File: src/rtl/cpu_sequencer_if.sv
// Handshake and control bus between the sequencer and its fetch/decode/execute neighbours.
// Master drives the instruction-side inputs; slave (the sequencer) drives pc and controls.
// Purely structural, no storage.
interface cpu_sequencer_if;
  logic        start;
  logic [31:0] ins;
  logic        zero;
  logic [31:0] imm;
  logic [25:0] jTarget;

  logic [31:0] pc;
  logic        RegDst;
  logic        RegWrite;
  logic        ALUSrc;
  logic        MemRead;
  logic        MemWrite;
  logic        Mem2Reg;
  logic [2:0]  op;
  logic [2:0]  state;
  logic [31:0] insn_count;
  logic        halted;
  logic        illegal;

  modport master (
    output start, ins, zero, imm, jTarget,
    input  pc, RegDst, RegWrite, ALUSrc, MemRead, MemWrite, Mem2Reg,
    input  op, state, insn_count, halted, illegal
  );

  modport slave (
    input  start, ins, zero, imm, jTarget,
    output pc, RegDst, RegWrite, ALUSrc, MemRead, MemWrite, Mem2Reg,
    output op, state, insn_count, halted, illegal
  );
endinterface

File: src/rtl/cpu_sequencer.sv
// Multi-cycle control sequencer: FETCH/DECODE/EXEC/MEM/WB with pc update and retire counting.
// Controls are registered: they change on the edge that enters a state, 3 to 5 cycles per instruction.
// No backpressure; start is sampled only in IDLE, HALT persists until rst.
module cpu_sequencer #(
  parameter logic [31:0] RESET_PC  = 32'd128,
  parameter logic [31:0] MAX_INSNS = 32'd11
) (
  input logic          clk,
  input logic          rst,
  cpu_sequencer_if.slave bus
);

  typedef enum logic [2:0] {
    S_IDLE   = 3'd0,
    S_FETCH  = 3'd1,
    S_DECODE = 3'd2,
    S_EXEC   = 3'd3,
    S_MEM    = 3'd4,
    S_WB     = 3'd5,
    S_HALT   = 3'd6
  } state_t;

  typedef enum logic [2:0] {
    C_R, C_ADDI, C_LW, C_SW, C_BEQ, C_J, C_ILL
  } cls_t;

  state_t      state_q, state_d;
  logic [31:0] pc_q, pc_d;
  logic [31:0] cnt_q, cnt_d;
  logic [31:0] ir_q, ir_d;
  logic        ill_q, ill_d;

  logic        regdst_q, regdst_d;
  logic        regwrite_q, regwrite_d;
  logic        alusrc_q, alusrc_d;
  logic        memread_q, memread_d;
  logic        memwrite_q, memwrite_d;
  logic        mem2reg_q, mem2reg_d;
  logic [2:0]  op_q, op_d;
  logic        halted_q, halted_d;

  cls_t        cls;
  logic [2:0]  dec_op;
  logic [31:0] pc_plus4;
  logic [31:0] cnt_inc;
  logic [31:0] pc_next;
  logic        retire;
  logic        unused_ir_bits;

  // IR captures the fetched word on the FETCH exit edge; decoding IR's next value lets
  // the controls be valid in the very first DECODE cycle.
  assign ir_d           = (state_q == S_FETCH) ? bus.ins : ir_q;
  assign unused_ir_bits = ^ir_d[25:6];

  assign pc_plus4 = pc_q + 32'd4;
  assign cnt_inc  = cnt_q + 32'd1;

  // Classify the instruction and pick its ALU operation.
  always_comb begin
    cls    = C_ILL;
    dec_op = 3'b000;
    case (ir_d[31:26])
      6'h00: begin
        case (ir_d[5:0])
          6'h20: begin cls = C_R; dec_op = 3'b010; end
          6'h22: begin cls = C_R; dec_op = 3'b110; end
          6'h24: begin cls = C_R; dec_op = 3'b000; end
          6'h25: begin cls = C_R; dec_op = 3'b001; end
          6'h2A: begin cls = C_R; dec_op = 3'b111; end
          default: cls = C_ILL;
        endcase
      end
      6'h08:   begin cls = C_ADDI; dec_op = 3'b010; end
      6'h23:   begin cls = C_LW;   dec_op = 3'b010; end
      6'h2B:   begin cls = C_SW;   dec_op = 3'b010; end
      6'h04:   begin cls = C_BEQ;  dec_op = 3'b110; end
      6'h02:   begin cls = C_J;    dec_op = 3'b000; end
      default: cls = C_ILL;
    endcase
  end

  // Next state, pc and retire bookkeeping; a retire happens on the last state of each path.
  always_comb begin
    state_d = state_q;
    pc_d    = pc_q;
    cnt_d   = cnt_q;
    ill_d   = ill_q;
    retire  = 1'b0;
    pc_next = pc_plus4;
    case (state_q)
      S_IDLE:   if (bus.start) state_d = S_FETCH;
      S_FETCH:  state_d = S_DECODE;
      S_DECODE: begin
        if (cls == C_ILL) begin
          state_d = S_HALT;
          ill_d   = 1'b1;
        end else begin
          state_d = S_EXEC;
        end
      end
      S_EXEC: begin
        case (cls)
          C_R, C_ADDI: state_d = S_WB;
          C_LW, C_SW:  state_d = S_MEM;
          C_BEQ: begin
            retire = 1'b1;
            if (bus.zero) pc_next = pc_plus4 + {bus.imm[29:0], 2'b00};
          end
          C_J: begin
            retire  = 1'b1;
            pc_next = {pc_plus4[31:28], bus.jTarget, 2'b00};
          end
          default: state_d = S_HALT;
        endcase
      end
      S_MEM: begin
        if (cls == C_LW) state_d = S_WB;
        else             retire  = 1'b1;
      end
      S_WB:   retire  = 1'b1;
      S_HALT: state_d = S_HALT;
      default: state_d = S_HALT;
    endcase
    if (retire) begin
      pc_d    = pc_next;
      cnt_d   = cnt_inc;
      state_d = ((MAX_INSNS != 32'd0) && (cnt_inc == MAX_INSNS)) ? S_HALT : S_FETCH;
    end
  end

  // Controls for the state being entered, so the registered outputs line up with state.
  always_comb begin
    regdst_d   = 1'b0;
    regwrite_d = 1'b0;
    alusrc_d   = 1'b0;
    memread_d  = 1'b0;
    memwrite_d = 1'b0;
    mem2reg_d  = 1'b0;
    op_d       = 3'b000;
    halted_d   = (state_d == S_HALT);
    if ((state_d == S_DECODE || state_d == S_EXEC || state_d == S_MEM || state_d == S_WB)
        && (cls != C_ILL)) begin
      regdst_d   = (cls == C_R);
      alusrc_d   = (cls == C_ADDI) || (cls == C_LW) || (cls == C_SW);
      mem2reg_d  = (cls == C_LW);
      op_d       = dec_op;
      regwrite_d = (state_d == S_WB);
      memread_d  = (state_d == S_MEM) && (cls == C_LW);
      memwrite_d = (state_d == S_MEM) && (cls == C_SW);
    end
  end

  // Single state register for the FSM and all of its registered outputs.
  always_ff @(posedge clk) begin
    if (rst) begin
      state_q    <= S_IDLE;
      pc_q       <= RESET_PC;
      cnt_q      <= 32'd0;
      ir_q       <= 32'd0;
      ill_q      <= 1'b0;
      regdst_q   <= 1'b0;
      regwrite_q <= 1'b0;
      alusrc_q   <= 1'b0;
      memread_q  <= 1'b0;
      memwrite_q <= 1'b0;
      mem2reg_q  <= 1'b0;
      op_q       <= 3'b000;
      halted_q   <= 1'b0;
    end else begin
      state_q    <= state_d;
      pc_q       <= pc_d;
      cnt_q      <= cnt_d;
      ir_q       <= ir_d;
      ill_q      <= ill_d;
      regdst_q   <= regdst_d;
      regwrite_q <= regwrite_d;
      alusrc_q   <= alusrc_d;
      memread_q  <= memread_d;
      memwrite_q <= memwrite_d;
      mem2reg_q  <= mem2reg_d;
      op_q       <= op_d;
      halted_q   <= halted_d;
    end
  end

  assign bus.pc         = pc_q;
  assign bus.insn_count = cnt_q;
  assign bus.state      = state_q;
  assign bus.illegal    = ill_q;
  assign bus.halted     = halted_q;
  assign bus.RegDst     = regdst_q;
  assign bus.RegWrite   = regwrite_q;
  assign bus.ALUSrc     = alusrc_q;
  assign bus.MemRead    = memread_q;
  assign bus.MemWrite   = memwrite_q;
  assign bus.Mem2Reg    = mem2reg_q;
  assign bus.op         = op_q;

endmodule

File: src/flat_wrapper.sv
// flat-port wrapper written by rule: the top's interface ports become plain ports
module cpu_sequencer_flat 
#(
  parameter logic [31:0] RESET_PC  = 32'd128,
  parameter logic [31:0] MAX_INSNS = 32'd11
)
  (clk, rst, bus_start, bus_ins, bus_zero, bus_imm, bus_jTarget, bus_pc, bus_RegDst, bus_RegWrite, bus_ALUSrc, bus_MemRead, bus_MemWrite, bus_Mem2Reg, bus_op, bus_state, bus_insn_count, bus_halted, bus_illegal);
  cpu_sequencer_if bus_i ();
  input logic clk;
  input logic rst;
  input wire logic [$bits(bus_i.start)-1:0] bus_start;
  input wire logic [$bits(bus_i.ins)-1:0] bus_ins;
  input wire logic [$bits(bus_i.zero)-1:0] bus_zero;
  input wire logic [$bits(bus_i.imm)-1:0] bus_imm;
  input wire logic [$bits(bus_i.jTarget)-1:0] bus_jTarget;
  output wire logic [$bits(bus_i.pc)-1:0] bus_pc;
  output wire logic [$bits(bus_i.RegDst)-1:0] bus_RegDst;
  output wire logic [$bits(bus_i.RegWrite)-1:0] bus_RegWrite;
  output wire logic [$bits(bus_i.ALUSrc)-1:0] bus_ALUSrc;
  output wire logic [$bits(bus_i.MemRead)-1:0] bus_MemRead;
  output wire logic [$bits(bus_i.MemWrite)-1:0] bus_MemWrite;
  output wire logic [$bits(bus_i.Mem2Reg)-1:0] bus_Mem2Reg;
  output wire logic [$bits(bus_i.op)-1:0] bus_op;
  output wire logic [$bits(bus_i.state)-1:0] bus_state;
  output wire logic [$bits(bus_i.insn_count)-1:0] bus_insn_count;
  output wire logic [$bits(bus_i.halted)-1:0] bus_halted;
  output wire logic [$bits(bus_i.illegal)-1:0] bus_illegal;
  assign bus_i.start = bus_start;
  assign bus_i.ins = bus_ins;
  assign bus_i.zero = bus_zero;
  assign bus_i.imm = bus_imm;
  assign bus_i.jTarget = bus_jTarget;
  assign bus_pc = bus_i.pc;
  assign bus_RegDst = bus_i.RegDst;
  assign bus_RegWrite = bus_i.RegWrite;
  assign bus_ALUSrc = bus_i.ALUSrc;
  assign bus_MemRead = bus_i.MemRead;
  assign bus_MemWrite = bus_i.MemWrite;
  assign bus_Mem2Reg = bus_i.Mem2Reg;
  assign bus_op = bus_i.op;
  assign bus_state = bus_i.state;
  assign bus_insn_count = bus_i.insn_count;
  assign bus_halted = bus_i.halted;
  assign bus_illegal = bus_i.illegal;
  cpu_sequencer #(.RESET_PC(RESET_PC), .MAX_INSNS(MAX_INSNS)) u_core (.clk(clk), .rst(rst), .bus(bus_i));
endmodule
File: config.mk
export PLATFORM = asap7
export DESIGN_NAME = cpu_sequencer_flat
export DESIGN_NICKNAME = d
export VERILOG_FILES = /design/src/rtl/cpu_sequencer_if.sv /design/src/rtl/cpu_sequencer.sv /design/src/flat_wrapper.sv
export SDC_FILE = /design/constraint.sdc
export NUM_CORES = 1
export LEC_CHECK = 0
export ABC_CLOCK_PERIOD_IN_PS = 370
export CAP_MARGIN = 15
export CELL_PAD_IN_SITES_DETAIL_PLACEMENT = 1
export CELL_PAD_IN_SITES_GLOBAL_PLACEMENT = 2
export CORE_UTILIZATION = 37
export CORNER = BC
export CTS_CLUSTER_DIAMETER = 25
export DETAILED_ROUTE_END_ITERATION = 8
export DONT_BUFFER_PORTS = 1
export PLACE_DENSITY_LB_ADDON = 0.1
export RECOVER_POWER = 25
export SLEW_MARGIN = 15
export SYNTH_ARGS = -nofsm -noshare
export SYNTH_HDL_FRONTEND = slang
export SYNTH_SLANG_ARGS = --single-unit
File: constraint.sdc
# times in ps, capacitances in fF
create_clock -name clk -period 370 [get_ports clk]
set_input_delay 18.5 -clock clk [delete_from_list [all_inputs] [get_ports clk]]
set_output_delay 18.5 -clock clk [all_outputs]
set_load 2 [all_outputs]
==> impl_metrics.env, run 1 <==
export IMPL_outcome="finished clean"
export IMPL_fp_dieH_um=21.72
export IMPL_r2r_slack_ps=3
export IMPL_rows=72
export IMPL_syn_inst=1259
export IMPL_finalMaxSlewViolations=0
export IMPL_crit_path_start_kind="flop"
export IMPL_synth_area_leaders="DFFHQNx1 18%, XNOR2x2 7.5%, AND2x2 6.1%, AO21x1 4.9%, NAND2x1 4.9%"
export IMPL_clock_latency_ps=52
export IMPL_cpPeakStageDelay_ps=49
export IMPL_root_buffer="BUFx4"
export IMPL_critPathTopFamily="simple AND/OR/NAND/NOR gates"
export IMPL_grt_pass1_wl_um=6501
export IMPL_nets=1468
export IMPL_critical_path_class="reg2reg"
export IMPL_yosysTopAreaCell="DFFHQNx1"
export IMPL_grt_usage_pct=11.00
export IMPL_r2r_cells=12
export IMPL_num_vias=12390
export IMPL_critical_path_cell_chain="OR5x2 -> OR4x1 -> BUFx6f -> OR2x2 -> AO221x1 -> AO221x1 -> OR4x1 -> OA211x2 -> OAI21x1 -> NOR3x1 -> OR4x1 -> NAND3x1"
export IMPL_ys_seq_elements=88
export IMPL_reg2reg_from="u_core.bus.pc[4]"
export IMPL_rsz0062_at_grt="true"
export IMPL_grt_max_degree=61
export IMPL_finalCritPeriodShare_pct=99.29
export IMPL_io_buffer_count=0
export IMPL_clk_pin_slew_ps=23
export IMPL_path_max_fanout=6
export IMPL_vias_per_cell=8.143
export IMPL_fin_crit_ps=367.4
export IMPL_htreeDepth=3
export IMPL_routedWlPerCell_um=2.917
export IMPL_dp_hpwl_um=3438
export IMPL_drtPass1Iterations=4
export IMPL_m3_wirelength_um=2097
export IMPL_place_area_sq_um=153.3
export IMPL_synth_top_area_share_pct=17.83
export IMPL_cap_violations=0
export IMPL_critPathSlowestCell="OR5x2"
export IMPL_r2r_end="u_core.bus.pc[28]"
export IMPL_drive_gt1_share_pct=40.96
export IMPL_route_m4_wl_um=361
export IMPL_maxSlewHeadroom_pct=45.54
export IMPL_seq_area_frac_synth_pct=17.83
export IMPL_antenna_cells=0
export IMPL_cts_buffer_depth=2
export IMPL_holdCritStartpoint="bus_jTarget[18]"
export IMPL_fmax_mhz=2722
export IMPL_ys_types=45
export IMPL_die_area_sq_um=471.8
export IMPL_ir_drop_uv=4334
export IMPL_whs_path_depth=5
export IMPL_ant_nets=0
export IMPL_finClkSkew_ps=3.734
export IMPL_die_x_um=21.72
export IMPL_fill_cells=2544
export IMPL_power_mw=3.265
export IMPL_avgSynthCellArea_sq_um=0.1143
export IMPL_first_iter_violations=211
export IMPL_numClockSinks=88
export IMPL_m2_length_um=1857
export IMPL_wirelength_um=4436
export IMPL_postLayoutCellArea_sq_um=160.9
export IMPL_numCtsBuffers=9
export IMPL_top_layer="M5"
export IMPL_cpMostUsedCell="OR4x1"
export IMPL_grt_overflow=0
export IMPL_core_area_sq_um=382.1
export IMPL_drc=0
export IMPL_synthToLayoutAreaGrowth_pct=11.84
export IMPL_synth_yosys_warnings=1
export IMPL_min_path_type="in2reg"
export IMPL_cp_num_buf_inv=1
export IMPL_power_density_nw_per_um2=20280
export IMPL_gp_congestion=0.5888
export IMPL_setup_viol=0
export IMPL_required_ps=412
export IMPL_synth_cell_area_sq_um=143.9
export IMPL_crit_arrival_ps=409
export IMPL_min_to="u_core.bus.pc[20]"
export IMPL_initial_core_util_pct=37.66
export IMPL_tightest_slew_ps=174.3
export IMPL_synthArstFlopShare_pct=0
export IMPL_cts_tree="done"
export IMPL_hold_viol=0
export IMPL_first_global_vias=11320
export IMPL_end_kind="flop"
export IMPL_io_pins=172
export IMPL_synthFlopType="DFFHQNx1"
export IMPL_p_leak_nw=117.8
## per-layer routing
metal | track usage (%) | up-vias
M1 | - | 4719
M2 | 25.73 | 7018
M3 | 22.06 | 545
M4 | 3.422 | 104
M5 | 2.116 | 0
M6 | 0 | 0
M7 | 0 | -
## tightest hold or removal path: cells and delay by family
| family | cells | cell delay [ps] |
|---|---|---|
| buf+inv | 2 | 23 |
| simple gates | 1 | 10 |
| compound gates | 2 | 18 |
## how the worst max path moves through the flow
stage	startpoint	end	slack [ps]	cells past startpoint
floorplan	u_core.bus.pc[2]	u_core.bus.pc[31]	-0.2	13
global placement	u_core.bus.pc[6]	u_core.bus.pc[31]	-5	13
detailed placement	u_core.bus.pc[5]	u_core.bus.pc[31]	-7	13
CTS	u_core.bus.pc[2]	u_core.bus.pc[25]	3	16
global route	u_core.bus.pc[4]	u_core.bus.pc[27]	-6	14
finish	u_core.bus.pc[4]	u_core.bus.pc[28]	3	12
## layout make-up
class	instances	area (sq um)	share of cell area, %
Clock inverter	2	0.4228	0.2627
Sequential cell	88	25.69	15.96
Timing Repair Buffer	184	15.98	9.928
Multi-Input combinational cell	960	106.6	66.25
Tap cell	144	4.199	2.609
Clock buffer	14	2.377	1.477
Tie cell	2	0.08748	0.05435
Inverter	127	5.570	3.460
## state kept, by name, summed over array words and instances, names as in the netlist, 3 cells and up
signal / cells
u_core.bus.insn_count: 32
u_core.bus.op: 3
u_core.bus.pc: 30
u_core.bus.state: 3
u_core.ir_q: 12
## through the flow
| stage | setup TNS [ps] | util, % | instances | setup slack, ps | hold WS (ps) |
|---|---|---|---|---|---|
| finish | 0 | 42.12 | 1521 | 2.615 | 3.699 |
| global route | -36.37 | 42.12 | 1521 | -6.172 | 0.3380 |
| CTS | 0 | 41.63 | 1505 | 2.686 | 0.2908 |
| detailed placement | -8.027 | 40.13 | 1449 | -7.011 | 22.11 |
| global placement | -5.644 | 40.13 | 1449 | -4.702 | 20.13 |
| floorplan | -0.1839 | - | 1260 | -0.1839 | 35.34 |
## cell usage after synthesis (all sizes together), types with 7 or more instances
| library cell | n |
|---|---|
| OR3 | 77 |
| OAI21 | 42 |
| AO31 | 13 |
| OR2 | 34 |
| AO21 | 81 |
| AOI21 | 33 |
| NOR3 | 15 |
| BUF | 83 |
| NAND3 | 10 |
| AND2 | 101 |
| AND4 | 29 |
| AO32 | 15 |
| AOI211 | 7 |
| OA31 | 7 |
| NAND2 | 80 |
| XOR2 | 11 |
| OA21 | 47 |
| MAJ | 21 |
| NOR2 | 31 |
| XNOR2 | 69 |
| OA211 | 37 |
| AO221 | 26 |
| OR5 | 10 |
| AND5 | 11 |
| AND3 | 76 |
| INV | 127 |
| OR4 | 48 |
| DFFHQN | 88 |
## placed cells by master, fill, tap and decap left out, types with 37 or more instances in the layout
cell type,instances
BUFx2,44
NAND2x1,79
AND2x2,101
OR3x1,76
XNOR2x2,67
AND3x1,75
OA211x2,37
AO21x1,80
BUFx3,131
OA21x2,47
DFFHQNx1,86
OAI21x1,42
INVx1,126
OR4x1,48
## cell families (layout without fill, tap and decap cells)
kind of cell / count (synthesis) / after routing / share of synthesized area, %
buf+inv: 210 / 327 / 8.379
fa+ha+maj: 23 / 23 / 2.199
other cells: 1 / 2 / 0.03040
xor+xnor: 80 / 80 / 8.936
compound gates: 335 / 335 / 28.41
flops: 88 / 88 / 17.83
simple gates: 522 / 522 / 34.21
## where the power goes
part / switching [mW] / internal (mW) / leakage [nW]
clock: 0.147 / 0.177 / 2.32
sequential: 0.0885 / 0.522 / 14.5
combinational: 1.21 / 1.12 / 101
## timing repair
| item | 4_1_cts | 5_1_grt |
|---|---|---|
| hold buffers | 40 | 2 |
| setup buffers | 0 | 13 |
| gates resized for setup | 2 | 12 |
| endpoints found under the setup margin | 2 | 13 |
| pin swaps | 0 | 29 |
| hold endpoints to repair | 34 | 2 |
| cloned | 0 | 1 |
Power figures use the tool's default switching activity.
==> run 2, diff against run 1 <==
--- a/config.mk
+++ b/config.mk
@@ -14,6 +14,7 @@
 export CTS_CLUSTER_DIAMETER = 25
 export DETAILED_ROUTE_END_ITERATION = 8
 export DONT_BUFFER_PORTS = 1
+export MAX_ROUTING_LAYER = M5
 export PLACE_DENSITY_LB_ADDON = 0.1
 export RECOVER_POWER = 25
 export SLEW_MARGIN = 15
==> run 2 against run 1 <==
  * First-iteration DRC count grew 5.2%
  * Combinational power is essentially flat
  * Sequential share of layout area grew 0.081 points
  * Critical endpoint is now u_core.bus.pc[31]
  * Largest cell class unchanged
==> impl_metrics.env, run 2 (synthesis gave the netlist of run 1 again) <==
export IMPL_outcome="finished clean"
export IMPL_setup_viol=0
export IMPL_root_buffer="BUFx4"
export IMPL_core_area_sq_um=382.1
export IMPL_min_path_type="in2reg"
export IMPL_num_vias=12410
export IMPL_io_pins=172
export IMPL_fp_dieH_um=21.72
export IMPL_required_ps=416
export IMPL_largest_reg_flops=32
export IMPL_power_density_nw_per_um2=19800
export IMPL_holdCritStartpoint="bus_ins[30]"
export IMPL_dp_hpwl_um=3466
export IMPL_p_leak_nw=117.4
export IMPL_cpMostUsedCell="OR4x1"
export IMPL_synthToLayoutAreaGrowth_pct=11.28
export IMPL_first_iter_violations=222
export IMPL_critPathTopFamily="simple AND/OR/NAND/NOR gates"
export IMPL_reg2reg_from="u_core.bus.pc[4]"
export IMPL_startpoint="u_core.bus.pc[4]"
export IMPL_cpPeakStageDelay_ps=50
export IMPL_initial_core_util_pct=37.66
export IMPL_crit_arrival_ps=415
export IMPL_finClkSkew_ps=4.461
export IMPL_power_switching_mw=1.445
export IMPL_multi_input_area_sq_um=106.6
export IMPL_end_kind="flop"
export IMPL_grt_pass1_wl_um=6531
export IMPL_finalMaxSlewViolations=0
export IMPL_cap_violations=0
export IMPL_final_common_cell="BUFx3"
export IMPL_cts_buffer_depth=2
export IMPL_critical_path_class="reg2reg"
export IMPL_maxSlewHeadroom_pct=46.93
export IMPL_fill_cells=2593
export IMPL_antenna_cells=0
export IMPL_seq_power_share_pct=19.2
export IMPL_p_int_mw=1.726
export IMPL_vias_per_cell=8.150
export IMPL_layout_common_cells="132 x BUFx3, 126 x INVx1, 100 x AND2x2"
export IMPL_ant_nets=0
export IMPL_die_x_um=21.72
export IMPL_routedWlPerCell_um=2.928
export IMPL_htreeDepth=3
export IMPL_power_mw=3.171
export IMPL_critPathSlowestCell="OR5x2"
export IMPL_pwr_share_comb_pct=73.3
export IMPL_die_area_sq_um=471.8
export IMPL_grt_max_degree=61
export IMPL_path_max_fanout=7
export IMPL_cp_num_buf_inv=2
export IMPL_rows=72
export IMPL_rsz0062_at_grt="true"
export IMPL_clock_latency_ps=53
export IMPL_clkPwrFrac_pct=7.5
export IMPL_crit_path_start_kind="flop"
export IMPL_cts_tree="done"
export IMPL_numClockSinks=88
export IMPL_fin_crit_ps=368.7
export IMPL_drtPass1Iterations=4
export IMPL_grt_overflow=0
export IMPL_grt_usage_pct=14.39
export IMPL_sw_frac_of_total_pct=45.57
export IMPL_finalCritPeriodShare_pct=99.64
export IMPL_drc=0
export IMPL_critical_path_cell_chain="OR5x2 -> OR4x1 -> BUFx6f -> BUFx3 -> OR2x2 -> AND3x1 -> OA211x2 -> OA31x2 -> AO22x2 -> OR4x1 -> AND5x1 -> OR4x1 -> NAND2x1"
export IMPL_seq_area_sq_um=25.69
export IMPL_route_m4_wl_um=351
export IMPL_tightest_slew_ps=169.8
export IMPL_first_global_vias=11220
export IMPL_nets=1469
export IMPL_clk_pin_slew_ps=22
export IMPL_m3_wirelength_um=2080
export IMPL_io_buffer_count=0
export IMPL_wirelength_um=4457
export IMPL_hold_viol=0
export IMPL_fmax_mhz=2713
export IMPL_gp_congestion=0.6346
export IMPL_fin_ws_ps=1.336
export IMPL_ir_drop_uv=5302
export IMPL_pre_cts_slack_ps=-7.207
export IMPL_numCtsBuffers=9
export IMPL_m2_length_um=1898
export IMPL_drive_gt1_share_pct=41.00
## run 2: cell count changes in the layout (fill, tap and decap cells not counted), sizes merged
cell,before,now
BUF,198,196
INV,128,131
## run 2: final cells by class
class	count	share of cell area [%]
Tie cell	2	0.05463
Clock inverter	5	0.4188
Tap cell	144	2.622
Sequential cell	88	16.04
Clock buffer	11	0.7648
Inverter	127	3.478
Timing Repair Buffer	185	10.03
Multi-Input combinational cell	960	66.59
## run 2: path summary, 6_finish.rpt
| path | end | slack (ps) | cells after the start |
|---|---|---|---|
| worst max-delay path | u_core.bus.pc[31] | 1 | 13 |
| worst min-delay path | u_core.ir_q[30] | 3 | 4 |
| worst max register to register | u_core.bus.pc[31] | 1 | 13 |
| worst min register to register | u_core.bus.illegal | 37 | 1 |
## run 2: worst min-delay path, delay by kind of cell
family / cells / cell delay [ps]
compound gates: 1 / 7
buf+inv: 1 / 5
simple gates: 2 / 38
## run 2: layer usage
| metal | GRT usage, % | vias to the layer above | share of wire, % |
|---|---|---|---|
| M1 | - | 4723 | - |
| M2 | 26.13 | 7055 | 43 |
| M3 | 21.79 | 528 | 47 |
| M4 | 3.561 | 99 | 7.9 |
| M5 | 2.285 | 0 | 2.8 |
| M6 | - | 0 | 0 |
| M7 | - | - | 0 |
## run 2: through the flow
stage | utilization (%) | area (sq um) | setup TNS, ps | std cells | hold WS (ps)
after floorplan | - | 144.0 | -0.1839 | 1260 | 35.34
after global placement | 40.11 | 153.3 | -5.781 | 1448 | 20.03
after detailed placement | 40.11 | 153.3 | -9.269 | 1448 | 20.63
after CTS | 41.35 | 158.0 | 0 | 1503 | 0.1603
after global routing | 41.91 | 160.1 | -33.71 | 1522 | 0.6504
final | 41.91 | 160.1 | 0 | 1522 | 3.349
## run 2: power groups by stage
stage               clock [mW]  sequential, mW  combinational [mW]
floorplan                    0           0.609                1.90
global placement             0           0.626                2.28
detailed placement           0           0.625                2.28
CTS                      0.242           0.609                2.31
global route             0.252           0.615                2.43
finish                   0.238           0.609                2.32
## run 2: what timing repair did
item / 4_1_cts / 5_1_grt
resized for setup: 2 / 14
gates cloned: 0 / 1
endpoints found under the hold margin: 35 / 1
endpoints found under the setup margin: 3 / 16
setup buffers: 0 / 17
hold buffers: 39 / 1
pin swaps: 0 / 30
==> run 3, diff against run 2 <==
--- a/config.mk
+++ b/config.mk
@@ -5,7 +5,7 @@
 export SDC_FILE = /design/constraint.sdc
 export NUM_CORES = 1
 export LEC_CHECK = 0
-export ABC_CLOCK_PERIOD_IN_PS = 370
+export ABC_CLOCK_PERIOD_IN_PS = 330
 export CAP_MARGIN = 15
 export CELL_PAD_IN_SITES_DETAIL_PLACEMENT = 1
 export CELL_PAD_IN_SITES_GLOBAL_PLACEMENT = 2
==> constraint.sdc (replaced) <==
# times in ps, capacitances in fF
create_clock -name clk -period 330 [get_ports clk]
set_input_delay 16.5 -clock clk [delete_from_list [all_inputs] [get_ports clk]]
set_output_delay 16.5 -clock clk [all_outputs]
set_load 2 [all_outputs]
==> run 3 against run 2 <==
  * The flow now finishes with violations (setup timing)
  * Critical path depth up 1
  * Routed wire length increased by 5.9%
  * Sequential share of layout area decreased by 1.5 points
  * Sequential power grew 9.5%
  * Clock power rose by 44%
==> impl_metrics.env, run 3 (synthesis gave the netlist of run 1 again) <==
export IMPL_outcome="finished, violations left"
export IMPL_violations="setup timing"
export IMPL_wirelength_um=4719
export IMPL_first_iter_violations=261
export IMPL_hold_viol=0
export IMPL_place_area_sq_um=165.8
export IMPL_fin_cells=1694
export IMPL_crit_path_start_kind="flop"
export IMPL_routedWlPerCell_um=2.786
export IMPL_core_area_sq_um=382.1
export IMPL_seq_area_sq_um=25.69
export IMPL_clk_pin_slew_ps=22
export IMPL_min_path_type="in2reg"
export IMPL_cap_violations=0
export IMPL_grt_pass1_wl_um=6957
export IMPL_r2r_end="u_core.bus.pc[31]"
export IMPL_die_area_sq_um=471.8
export IMPL_postLayoutCellArea_sq_um=176.8
export IMPL_whs_path_depth=4
export IMPL_p_leak_nw=138.5
export IMPL_fp_dieH_um=21.72
export IMPL_layout_common_cells="265 x BUFx3, 125 x INVx1, 99 x AND2x2"
export IMPL_antenna_cells=0
export IMPL_largest_reg_flops=32
export IMPL_holdCritStartpoint="bus_imm[15]"
export IMPL_r2r_cells=14
export IMPL_maxSlewHeadroom_pct=65.29
export IMPL_gp_congestion=0.6559
export IMPL_io_pins=172
export IMPL_numClockSinks=88
export IMPL_drtPass1Iterations=7
export IMPL_vias_per_cell=7.714
export IMPL_pre_cts_slack_ps=-39.12
export IMPL_multi_input_area_sq_um=107.5
export IMPL_utilization_pct=46.28
export IMPL_required_ps=375
export IMPL_grt_usage_pct=15.27
export IMPL_min_to="u_core.bus.pc[17]"
export IMPL_end_kind="flop"
export IMPL_rsz0062_at_grt="true"
export IMPL_pwr_share_comb_pct=75.3
export IMPL_power_switching_mw=1.721
export IMPL_htreeDepth=3
export IMPL_die_x_um=21.72
export IMPL_grt_overflow=0
export IMPL_path_max_fanout=9
export IMPL_dp_cells=1581
export IMPL_dp_hpwl_um=3696
export IMPL_power_density_nw_per_um2=23110
export IMPL_clock_latency_ps=53
export IMPL_grt_max_degree=44
export IMPL_num_vias=13070
export IMPL_finalMaxSlewViolations=0
export IMPL_final_common_cell="BUFx3"
export IMPL_drc=0
export IMPL_cts_tree="done"
export IMPL_power_mw=4.087
export IMPL_finClkSkew_ps=3.820
export IMPL_fmax_mhz=2781
export IMPL_ir_drop_uv=5523
export IMPL_ant_nets=0
export IMPL_cts_buffer_depth=2
export IMPL_fill_cells=2698
export IMPL_first_global_vias=12180
export IMPL_fin_crit_ps=359.5
export IMPL_drive_gt1_share_pct=48.52
export IMPL_r2r_slack_ps=-30
export IMPL_fin_ws_ps=-29.53
export IMPL_critical_path_class="reg2reg"
export IMPL_hold_ws_ps=3.302
export IMPL_seq_power_share_pct=16.3
export IMPL_setup_tns_ps=-397.5
export IMPL_tightest_slew_ps=111.1
export IMPL_io_buffer_count=0
export IMPL_initial_core_util_pct=37.66
export IMPL_rows=72
export IMPL_finalCritPeriodShare_pct=108.9
export IMPL_reg2reg_from="u_core.bus.pc[11]"
export IMPL_root_buffer="BUFx4"
export IMPL_sw_frac_of_total_pct=42.12
export IMPL_clkPwrFrac_pct=8.4
export IMPL_setup_viol=22
export IMPL_p_int_mw=2.366
export IMPL_synthToLayoutAreaGrowth_pct=22.88
export IMPL_crit_arrival_ps=404
export IMPL_nets=1642
export IMPL_numCtsBuffers=9
-- run 3: power groups by stage --
stage / Combinational (mW) / Clock (mW) / Sequential [mW]
floorplan: 2.13 / 0 / 0.683
global placement: 2.91 / 0 / 0.685
detailed placement: 2.92 / 0 / 0.687
CTS: 3.05 / 0.348 / 0.666
global route: 3.20 / 0.359 / 0.674
finish: 3.08 / 0.343 / 0.667
-- run 3: timing repair --
action	CTS	global route
pin swaps	27	27
setup buffers	20	14
endpoints found under the hold margin	34	1
hold buffers	66	1
endpoints found under the setup margin	22	31
resized for setup	18	11
gates cloned	0	1
-- run 3: final cells by class --
cell class,count,share of cell area [%]
well taps,144,2.375
clock inverters,1,0.06596
inverters,127,3.158
repair buffers,358,17.75
multi-input cells,960,60.79
tie cells,2,0.04947
clock buffers,14,1.278
flip-flops and latches,88,14.53
-- run 3: how the worst max path moves through the flow --
stage | from | endpoint | slack (ps) | cells after the start
6_report | u_core.bus.pc[11] | u_core.bus.pc[31] | -30 | 14
5_1_grt | u_core.bus.pc[5] | u_core.bus.pc[28] | -37 | 12
4_1_cts | u_core.bus.pc[4] | u_core.bus.pc[28] | -31 | 12
3_5_place_dp | u_core.bus.pc[6] | u_core.bus.pc[22] | -39 | 13
3_3_place_gp | u_core.bus.pc[6] | u_core.bus.pc[22] | -35 | 13
2_1_floorplan | u_core.bus.pc[2] | u_core.bus.pc[31] | -37 | 14
-- run 3: layer usage --
metal / GRT usage, % / share of wire (%) / routed length [um]
M2: 26.82 / 41 / 1933
M5: 1.981 / 2.4 / 111
M4: 3.789 / 8.2 / 389
M7: - / 0 / 0
M6: - / 0 / 0
M3: 24.19 / 48 / 2283
-- run 3: worst max-delay path, cell delays in order (launching register included) --
cell and delay (ps):
DFFHQNx1 47, BUFx3 18, OR4x1 27, BUFx3 17
OR3x1 25, BUFx6f 18, OR3x1 30, XNOR2x2 23
MAJx2 20, AO21x1 23, OR2x2 22, OR4x1 23
AND5x1 17, OR4x1 28, NAND2x1 10
